<file path="src/rtl/des_key_sched.sv">
// des_key_sched: DES key schedule producing K1..K16 (or K16..K1 for decrypt)
// one subkey per valid/ready handshake, with optional odd-parity key rejection.
module des_key_sched #(
    parameter int PARITY_CHECK = 1
) (
    input  logic        clk,
    input  logic        rst_n,
    input  logic        start,
    input  logic [1:64] key,
    input  logic        decrypt,
    input  logic        sk_ready,
    output logic        busy,
    output logic        sk_valid,
    output logic [1:48] sk,
    output logic [3:0]  sk_round,
    output logic        done,
    output logic        parity_err
);
    typedef enum logic {IDLE, GEN} state_t;
    localparam int PC1 [1:56] = '{
        57, 49, 41, 33, 25, 17,  9,  1, 58, 50, 42, 34, 26, 18,
        10,  2, 59, 51, 43, 35, 27, 19, 11,  3, 60, 52, 44, 36,
        63, 55, 47, 39, 31, 23, 15,  7, 62, 54, 46, 38, 30, 22,
        14,  6, 61, 53, 45, 37, 29, 21, 13,  5, 28, 20, 12,  4};
    localparam int PC2 [1:48] = '{
        14, 17, 11, 24,  1,  5,  3, 28, 15,  6, 21, 10,
        23, 19, 12,  4, 26,  8, 16,  7, 27, 20, 13,  2,
        41, 52, 31, 37, 47, 55, 30, 40, 51, 45, 33, 48,
        44, 49, 39, 56, 34, 53, 46, 42, 50, 36, 29, 32};
    state_t      r_state, w_next;
    logic [1:28] r_c, r_d;
    logic [1:56] w_pc1, w_cd;
    logic [3:0]  r_round;
    logic        r_dec, r_perr;
    logic        w_bad, w_accept, w_hs, w_last, w_one;

    function automatic logic [1:28] rot(input logic [1:28] x, input logic right, input logic one);
        rot = right ? (one ? {x[28], x[1:27]} : {x[27:28], x[1:26]})
                    : (one ? {x[2:28], x[1]}  : {x[3:28], x[1:2]});
    endfunction

    always_comb begin
        w_bad = 1'b0;
        for (int b = 0; b < 8; b++) w_bad = w_bad | ~(^key[8*b+1 +: 8]);
        w_bad = w_bad & (PARITY_CHECK != 0);
        for (int i = 1; i <= 56; i++) w_pc1[i] = key[PC1[i]];
        w_cd = {r_c, r_d};
        for (int i = 1; i <= 48; i++) sk[i] = w_cd[PC2[i]];
    end

    // Encrypt uses shift[n+2], decrypt shift[16-n]; both are single shifts at n = 0, 7, 14.
    assign w_one    = (r_round == 4'd0) || (r_round == 4'd7) || (r_round == 4'd14);
    assign w_accept = (r_state == IDLE) && start;
    assign w_hs     = (r_state == GEN) && sk_ready;
    assign w_last   = (r_round == 4'd15);
    assign w_next   = (w_accept && !w_bad) ? GEN : (w_hs && w_last) ? IDLE : r_state;

    always_ff @(posedge clk or negedge rst_n) begin
        if (!rst_n) r_state <= IDLE;
        else        r_state <= w_next;
    end

    always_ff @(posedge clk or negedge rst_n) begin
        if (!rst_n) begin
            r_c     <= '0;
            r_d     <= '0;
            r_round <= '0;
            r_dec   <= 1'b0;
            r_perr  <= 1'b0;
        end else if (w_accept) begin
            r_perr <= w_bad;
            if (!w_bad) begin
                r_c     <= decrypt ? w_pc1[1:28]  : rot(w_pc1[1:28], 1'b0, 1'b1);
                r_d     <= decrypt ? w_pc1[29:56] : rot(w_pc1[29:56], 1'b0, 1'b1);
                r_dec   <= decrypt;
                r_round <= '0;
            end
        end else if (w_hs) begin
            r_round <= r_round + 4'd1;
            if (!w_last) begin
                r_c <= rot(r_c, r_dec, w_one);
                r_d <= rot(r_d, r_dec, w_one);
            end
        end
    end

    assign busy       = (r_state == GEN);
    assign sk_valid   = (r_state == GEN);
    assign sk_round   = r_round;
    assign done       = w_hs && w_last;
    assign parity_err = r_perr;
endmodule
</file>
<file path="config.mk">
export PLATFORM = asap7
export DESIGN_NAME = des_key_sched
export DESIGN_NICKNAME = d
export VERILOG_FILES = /design/src/rtl/des_key_sched.sv
export SDC_FILE = /design/constraint.sdc
export NUM_CORES = 1
export LEC_CHECK = 0
export BUFFER_PORTS_ARGS = -buffer_cell BUFx2_ASAP7_75t_R
export CAP_MARGIN = 40
export CORE_UTILIZATION = 42
export CORNER = TC
export CTS_CLUSTER_DIAMETER = 30
export DETAILED_ROUTE_END_ITERATION = 10
export PLACE_DENSITY = 0.75
export SYNTH_ARGS = -nofsm -noshare
export SYNTH_HDL_FRONTEND = slang
export SYNTH_SLANG_ARGS = --single-unit
</file>
<file path="constraint.sdc">
# times in ps, capacitances in fF
create_clock -name clk -period 300 [get_ports clk]
set_input_delay 60 -clock clk [delete_from_list [all_inputs] [get_ports clk]]
set_output_delay 60 -clock clk [all_outputs]
set_load 1 [all_outputs]
</file>
==> results.yml, run 1 <==
run_status:
  status: "finished, violations left"
  violations: "setup timing"
setup_path:
  worstSetupStartpointType: "flip-flop"
  cp_slowest_cell: "DFFASRHQNx1"
  critical-path-max-stage-delay_ps: 81
  cp_max_fo: 14
  critPathCaptureType: "flip-flop"
  crit_type: "reg -> reg"
  cp.required_ps: 358
  arrival_ps: 375
  path_cells: "AND3x1 -> OA21x2 -> BUFx6f -> BUFx12f -> OR3x1 -> AO32x1 -> OR2x2 -> OA22x2"
floorplan:
  die-area_um2: 310
  fp.dieH_um: 17.6
  fp.dieW_um: 17.6
  rows: 57
  start_util_pct: 42.7
  boundaryPins: 125
  coreArea_um2: 239
timing:
  clock.fmax_mhz: 3160
  fin_crit_sh_pct: 106
  finalSetupViolations: 49
  max-slew-margin-rel_pct: 55.7
  setup_ws_ps: -16.6
  tns_ps: -469
  rsz0062_at_grt: "yes"
  hold_viol_final: 0
  finalMaxSlewViolations: 0
  tightest_slew_ps: 142
  fin_crit_ps: 317
  skew_ps: 3.65
logic_synthesis:
  yosys.area.top_type_share_pct: 23.4
  synth_ff_type: "DFFASRHQNx1"
  synth_seq_area_share_pct: 23.4
  ys_types: 25
  ys_ff_latch: 63
  synthTopCellsByArea: "DFFASRHQNx1 (23%), OA22x2 (8.0%), BUFx2 (7.7%)"
  yosysWarnings: 1
  synthArstFlopShare_pct: 100
  yosysTopAreaCell: "DFFASRHQNx1"
  syn_area_um2: 102
  avgSynthCellArea_um2: 0.119
  syn_inst: 856
global_route:
  grt_max_degree: 57
  grt_pass1_vias: 8018
  grt-ovfl-total: 0
  grtUsageTotal_pct: 10.8
  grt_pass1_wl_um: 4210
placement:
  port_buffers: 124
  place.gp.congestion: 0.590
  dpl.hpwl_um: 2030
  placed_cells: 1112
worst_hold_path:
  hp-class: "in -> async"
power:
  peakVddDrop_uv: 7260
  p_leak_nw: 98.1
  p_per_area_mw_per_mm2: 21400
route:
  drt_iter0_drc: 158
  dr.pass1.iters: 4
  via_per_inst: 7.69
  drt-total-wl_um: 2780
  drc: 0
  drt.antenna.violating_nets: 0
  avgRoutedWirePerCell_um: 2.43
  via_count: 8795
clock_tree:
  clock_latency_ps: 64
  cts_buffers: 9
  htreeDepth: 3
  path_clk_slew_ps: 20
  cts_max_path_buffers: 2
  cts_tree: "done"
  root_buffer: "BUFx4"
  clock-sinks: 63
flow_run:
  maxCapViolCount: 0
layout:
  drive_above_1_share_pct: 43.5
  final_cells: 1144
  diodes: 0
  syn_to_final_growth_pct: 18.0
  post-route-util_pct: 50.4
  nets: 1096
  layout_commonest_cell: "BUFx2"
  final_cell_mix: "BUFx2 (126), INVx1 (63), DFFASRHQNx1 (63), TIEHIx1 (63), AND2x2 (62)"
[worst max-delay path: cells and delay by family (launching register included)]
| family | cells | cell delay [ps] |
|---|---|---|
| simple gates | 3 | 85 |
| buf+inv | 2 | 46 |
| flops | 1 | 81 |
| compound gates | 3 | 91 |
[cell families after synthesis]
logic type / synth area share (%)
AOI/OAI and AO/OA: 27.5
xor gates and xnor gates: 9.91
buffers and inverters: 12.6
DFF: 23.4
other: 0.0428
and+or+nand+nor: 26.5
[cell type report]
class / instances / area (µm²)
Inverter: 64 / 2.81
Timing Repair Buffer: 221 / 20.6
Tie cell: 63 / 2.76
Clock buffer: 14 / 1.62
Sequential cell: 63 / 23.9
Fill cell: 1306 / 119
Tap cell: 114 / 3.32
Multi-Input combinational cell: 605 / 65.6
[per-layer routing]
layer	wire length (µm)	vias to the layer above	part of all wire, %	global-route usage [%]
M7	0	-	0	0
M6	0	0	0	0
M5	95	0	3.4	2.82
M4	388	87	14	2.74
M3	1370	772	49	22.1
M2	925	4789	33	25.0
M1	-	3147	-	-
[sequential cells by signal, indices dropped and copies added, names as in the netlist]
| name | flops |
|---|---|
| parity_err | 1 |
| sk_round | 4 |
| r_dec | 1 |
| r_d | 28 |
| r_c | 28 |
| busy | 1 |
[repair_timing]
item                                    4_1_cts  5_1_grt
setup buffers                                 8        2
endpoints found under the setup margin       51       57
endpoints found under the hold margin         4        0
cloned                                        6        1
pin swaps                                    33       46
resized for setup                            23       11
hold buffers                                  1        0
[power breakdown]
part | switching, W | internal [W] | total, W
registers | 0.000140 | 0.000426 | 0.000566
logic | 0.000832 | 0.00101 | 0.00184
clock network | 0.0000869 | 0.0000963 | 0.000183
total | 0.00106 | 0.00153 | 0.00259
[stage by stage]
stage / total power (W) / cell area, µm² / hold slack, ps / worst slack [ps]
3_5_place_dp: 0.00226 / 116 / 60.5 / -28.8
2_1_floorplan: 0.00204 / 105 / 38.8 / 0.279
3_3_place_gp: 0.00224 / 116 / 58.5 / -25.3
4_1_cts: 0.00255 / 120 / 14.8 / -8.32
5_1_grt: 0.00267 / 121 / 13.5 / -19.2
6_report: 0.00259 / 121 / 14.8 / -16.6
[synthesized netlist by cell type (56+ instances only)]
cell type	number
BUFx2	108
OR2x2	59
OR3x1	56
INVx1	64
NAND2x1	58
AND3x1	58
AND2x2	65
AO21x1	59
OAI21x1	58
DFFASRHQNx1	63
AO32x1	56
OA22x2	56
[path summary, 6_finish.rpt]
path	startpoint	endpoint	slack, ps	cells past startpoint
worst min-delay path	rst_n	r_c[12]$_DFFE_PN0P_	15	2
worst max-delay path	sk_round[2]$_DFFE_PN0P_	r_c[25]$_DFFE_PN0P_	-17	8
min in group clk	sk_ready	sk_round[0]$_DFFE_PN0P_	33	3
max in group asynchronous	rst_n	r_d[12]$_DFFE_PN0P_	198	3
worst min register to register	parity_err$_DFFE_PN0P_	parity_err$_DFFE_PN0P_	61	1
worst max register to register	sk_round[2]$_DFFE_PN0P_	r_c[25]$_DFFE_PN0P_	-17	8
Power figures use the tool's default switching activity.
==> run 2: changes to the inputs <==
--- a/config.mk
+++ b/config.mk
@@ -12,6 +12,7 @@
 export CTS_CLUSTER_DIAMETER = 30
 export DETAILED_ROUTE_END_ITERATION = 10
 export PLACE_DENSITY = 0.75
+export SETUP_SLACK_MARGIN = 15.0
 export SYNTH_ARGS = -nofsm -noshare
 export SYNTH_HDL_FRONTEND = slang
 export SYNTH_SLANG_ARGS = --single-unit
==> run 2 against run 1 <==
Effect of this change:
- the flow still finishes with violations (setup timing)
- combinational power about the same
- register-to-register slack improved by 10 ps
- routed wire length decreased by 1.4%
- maximum frequency increased by 3.4%
- via count decreased by 0.99%
- worst hold slack improved by 0.66 ps
- cell area about the same
- die area unchanged
- clock-buffer cell count unchanged
- non-clock buffer count decreased by 12
- clock skew increased by 0.19 ps
- critical endpoint is now r_d[3]$_DFFE_PN0P_
- largest power group unchanged
==> results.yml, run 2 (same netlist as run 1, synthesis figures left out) <==
route:
  dr.pass1.iters: 4
  drc: 0
  via_per_inst: 7.68
  drt.antenna.violating_nets: 0
  drt_iter0_drc: 167
  via_count: 8708
  avgRoutedWirePerCell_um: 2.42
  drt-total-wl_um: 2740
clock_tree:
  cts_buffers: 9
  htreeDepth: 3
  cts_tree: "done"
  root_buffer: "BUFx4"
  path_clk_slew_ps: 23
  cts_max_path_buffers: 2
  clock_latency_ps: 64
  clock-sinks: 63
  hold_buffers: 0
layout:
  final_cell_mix: "BUFx2 (124), DFFASRHQNx1 (63), TIEHIx1 (63), AND2x2 (62), INVx1 (61)"
  diodes: 0
  syn_to_final_growth_pct: 18.0
  final_cells: 1134
  drive_above_1_share_pct: 43.2
  layout_commonest_cell: "BUFx2"
  nets: 1084
timing:
  tns_ps: -112
  max-slew-margin-rel_pct: 58.6
  clock.fmax_mhz: 3260
  finalMaxSlewViolations: 0
  setup_ws_ps: -6.36
  hold_viol_final: 0
  fin_crit_sh_pct: 102
  finalSetupViolations: 48
  rsz0062_at_grt: "yes"
  fin_crit_ps: 306
  skew_ps: 3.84
  tightest_slew_ps: 133
floorplan:
  boundaryPins: 125
  coreArea_um2: 239
  fp.dieW_um: 17.6
  die-area_um2: 310
  start_util_pct: 42.7
  fp.dieH_um: 17.6
  rows: 57
global_route:
  grtUsageTotal_pct: 10.8
  grt_pass1_wl_um: 4190
  grt-ovfl-total: 0
  grt_pass1_vias: 7843
  grt_max_degree: 64
power:
  p_per_area_mw_per_mm2: 21700
  p_leak_nw: 98.9
  peakVddDrop_uv: 8010
placement:
  place.gp.congestion: 0.574
  port_buffers: 124
  placed_cells: 1102
  dpl.hpwl_um: 1980
setup_path:
  arrival_ps: 365
  crit_type: "reg -> reg"
  critPathCaptureType: "flip-flop"
  worstSetupStartpointType: "flip-flop"
  cp.required_ps: 359
  cp_max_fo: 6
flow_run:
  maxCapViolCount: 0
run_status:
  violations: "setup timing"
  status: "finished, violations left"
worst_hold_path:
  hp-class: "in -> async"
==> run 2: cell types whose count changed in the layout (fill, tap and decap cells not counted), moves of 2 or more <==
cell and change:
BUFx10 -3, BUFx12f +6, BUFx2 -2, BUFx3 -13, BUFx6f -3, BUFx8 +2
INVx1 -2, INVx3 +3
==> run 2: worst paths after layout <==
| check | slack, ps | startpoint | endpoint | cells past startpoint |
|---|---|---|---|---|
| hold reg to reg | 58 | parity_err$_DFFE_PN0P_ | parity_err$_DFFE_PN0P_ | 1 |
| max in group asynchronous | 242 | rst_n | r_d[1]$_DFFE_PN0P_ | 2 |
| min in group clk | 30 | sk_ready | sk_round[0]$_DFFE_PN0P_ | 3 |
| hold / removal | 15 | rst_n | r_c[9]$_DFFE_PN0P_ | 2 |
| setup reg to reg | -6 | sk_round[2]$_DFFE_PN0P_ | r_d[3]$_DFFE_PN0P_ | 9 |
| setup / recovery | -6 | sk_round[2]$_DFFE_PN0P_ | r_d[3]$_DFFE_PN0P_ | 9 |
==> run 2: report_power, final <==
group / switching (W) / internal, W / total, W
Sequential: 0.000134 / 0.000426 / 0.000560
Clock: 0.0000961 / 0.000104 / 0.000200
Combinational: 0.000840 / 0.00102 / 0.00186
Total: 0.00107 / 0.00155 / 0.00262
==> run 2: cell type report <==
cell class	instances	area, µm²
flip-flops and latches	63	23.9
fillers	1299	119
repair buffers	209	20.3
clock buffers	14	1.69
clock inverters	2	0.146
well taps	114	3.32
tie cells	63	2.76
multi-input cells	605	65.7
inverters	64	2.86
==> run 2: what timing repair did <==
item                                   in CTS  in global routing
setup buffers                               8                  0
endpoints found under the hold margin       0                  0
setup endpoints to repair                  57                 58
gates resized for setup                    41                  5
gates cloned                                8                  0
pin swaps                                  96                 20
==> run 2: routing by layer <==
layer | GRT usage, % | wire length (µm) | up-vias
M1 | - | - | 3120
M2 | 25.2 | 902 | 4713
M3 | 22.0 | 1360 | 789
M4 | 2.91 | 404 | 86
M5 | 2.31 | 75 | 0
M6 | 0 | 0 | 0
M7 | 0 | 0 | -
==> run 2: per-stage QoR <==
step / setup slack (ps) / hold slack (ps) / cell area, µm² / total power (W) / utilization [%]
detailed placement: -22.0 / 58.7 / 115 / 0.00226 / 48.0
CTS: -1.75 / 20.4 / 120 / 0.00260 / 50.3
finish: -6.36 / 15.5 / 121 / 0.00262 / 50.4
global placement: -18.9 / 58.3 / 115 / 0.00225 / 48.0
floorplan: 1.89 / 38.8 / 106 / 0.00207 / -
global route: -11.0 / 13.5 / 121 / 0.00271 / 50.4
==> run 2: critical path, stage by stage, from the launching register on <==
cell and delay [ps]:
DFFASRHQNx1 63, BUFx6f 26, AND3x1 16, OA21x2 31, BUFx6f 27, BUFx12f 21
OR3x1 34, AO32x1 33, OR2x2 24, OA22x2 25
==> run 3: changes to the inputs <==
--- a/config.mk
+++ b/config.mk
@@ -13,6 +13,7 @@
 export DETAILED_ROUTE_END_ITERATION = 10
 export PLACE_DENSITY = 0.75
 export SETUP_SLACK_MARGIN = 15.0
+export SKIP_CTS_REPAIR_TIMING = 1
 export SYNTH_ARGS = -nofsm -noshare
 export SYNTH_HDL_FRONTEND = slang
 export SYNTH_SLANG_ARGS = --single-unit
==> run 3 against run 2 <==
Effect of this change:
- the flow still finishes with violations (setup timing)
- worst setup slack got worse by 12 ps
- via count decreased by 0.90%
- clock power about the same
- largest cell class unchanged
- largest power group unchanged
==> results.yml, run 3 (same netlist as run 1, synthesis figures left out) <==
run_status:
  status: "finished, violations left"
  violations: "setup timing"
clock_tree:
  cts_buffers: 9
  clock_latency_ps: 64
  path_clk_slew_ps: 23
  htreeDepth: 3
  cts_max_path_buffers: 2
  cts_tree: "done"
  clock-sinks: 63
  root_buffer: "BUFx4"
timing:
  finalMaxSlewViolations: 0
  fin_crit_ps: 319
  fin_crit_sh_pct: 106
  tightest_slew_ps: 142
  clock.fmax_mhz: 3140
  skew_ps: 3.87
  finalSetupViolations: 56
  whs_ps: 15.6
  setup_ws_ps: -18.6
  rsz0062_at_grt: "yes"
  max-slew-margin-rel_pct: 55.7
  hold_viol_final: 0
setup_path:
  reg2reg_to: "r_c[17]$_DFFE_PN0P_"
  cp_num_buf_inv: 2
  reg2regPathDepth: 8
  cp_num_cells: 8
  cp_max_fo: 29
  arrival_ps: 378
  worstSetupStartpointType: "flip-flop"
  critical-path-max-stage-delay_ps: 77
  critical_path.top_delay_family: "simple AND/OR/NAND/NOR gates"
  r2r-start: "sk_round[1]$_DFFE_PN0P_"
  r2r_slack_ps: -19
  crit_type: "reg -> reg"
  cp_slowest_cell: "DFFASRHQNx1"
  path_cells: "BUFx6f -> NOR3x2 -> AND2x4 -> BUFx12f -> OR3x1 -> AO32x1 -> OR2x2 -> OA22x2"
  cp.required_ps: 359
  critPathCaptureType: "flip-flop"
route:
  avgRoutedWirePerCell_um: 2.40
  dr.pass1.iters: 4
  drt-total-wl_um: 2720
  drc: 0
  via_per_inst: 7.61
  drt_iter0_drc: 244
  via_count: 8630
  drt.antenna.violating_nets: 0
floorplan:
  die-area_um2: 310
  fp.dieH_um: 17.6
  rows: 57
  coreArea_um2: 239
  fp.dieW_um: 17.6
  boundaryPins: 125
  start_util_pct: 42.7
placement:
  dpl.hpwl_um: 1980
  port_buffers: 124
  pre_cts_ws_ps: -22.0
  place.gp.congestion: 0.574
power:
  p_per_area_mw_per_mm2: 21600
  p_leak_nw: 98.0
  peakVddDrop_uv: 7360
layout:
  drive_above_1_share_pct: 43.1
  diodes: 0
  layout_commonest_cell: "BUFx2"
  nets: 1084
  syn_to_final_growth_pct: 17.6
  final_cell_mix: "BUFx2 (124), DFFASRHQNx1 (63), TIEHIx1 (63), INVx1 (62), AND2x2 (62)"
global_route:
  grt_pass1_vias: 7677
  grt_max_degree: 64
  grtUsageTotal_pct: 10.3
  grt_pass1_wl_um: 4020
  grt-ovfl-total: 0
flow_run:
  maxCapViolCount: 0
worst_hold_path:
  hp-class: "in -> async"
==> run 3: where the power goes <==
part / total (W) / internal (W) / leakage, nW / switching, W
Clock: 0.000199 / 0.000104 / 2.25 / 0.0000955
Combinational: 0.00183 / 0.000998 / 83.7 / 0.000828
Sequential: 0.000565 / 0.000426 / 12.0 / 0.000139
==> run 3: cell type report <==
| class | instances | area, µm² |
|---|---|---|
| multi-input combinational | 605 | 65.7 |
| tap | 114 | 3.32 |
| tie | 63 | 2.76 |
| sequential | 63 | 23.9 |
| clock buffer | 14 | 1.69 |
| inverter | 64 | 2.83 |
| fill | 1304 | 119 |
| timing repair buffer | 209 | 19.8 |
| clock inverter | 2 | 0.146 |
==> run 3: worst reg2reg max path: cells and delay by family (launching register included) <==
kind                   cells  stage delay (ps)
AND/OR/NAND/NOR            4              125
flip-flops                 1               77
AO/OA/AOI/OAI              2               58
buffers and inverters      2               54
==> run 3: how the worst max path moves through the flow <==
stage	startpoint	to	slack (ps)
2_1_floorplan	key[31]	r_c[10]$_DFFE_PN0P_	2
3_3_place_gp	key[21]	r_c[20]$_DFFE_PN0P_	-19
3_5_place_dp	key[21]	r_c[9]$_DFFE_PN0P_	-22
4_1_cts	sk_round[1]$_DFFE_PN0P_	r_c[17]$_DFFE_PN0P_	-18
5_1_grt	sk_round[2]$_DFFE_PN0P_	r_c[26]$_DFFE_PN0P_	-20
6_report	sk_round[1]$_DFFE_PN0P_	r_c[17]$_DFFE_PN0P_	-19
==> run 3: metal layers <==
metal	up-vias	wire [µm]	track usage, %
M7	-	0	0
M3	759	1350	20.8
M6	0	0	0
M4	103	383	2.75
M1	3120	-	-
M2	4648	913	24.4
M5	0	80	2.08
==> run 3: through the flow <==
| stage | util (%) | TNS, ps | cell area (µm²) | total power, W | cells |
|---|---|---|---|---|---|
| 2_1_floorplan | - | 0 | 106 | 0.00207 | 918 |
| 3_3_place_gp | 48.0 | -1048 | 115 | 0.00225 | 1102 |
| 3_5_place_dp | 48.0 | -1189 | 115 | 0.00226 | 1102 |
| 4_1_cts | 48.8 | -722 | 117 | 0.00246 | 1118 |
| 5_1_grt | 50.2 | -850 | 120 | 0.00268 | 1134 |
| 6_report | 50.2 | -621 | 120 | 0.00259 | 1134 |
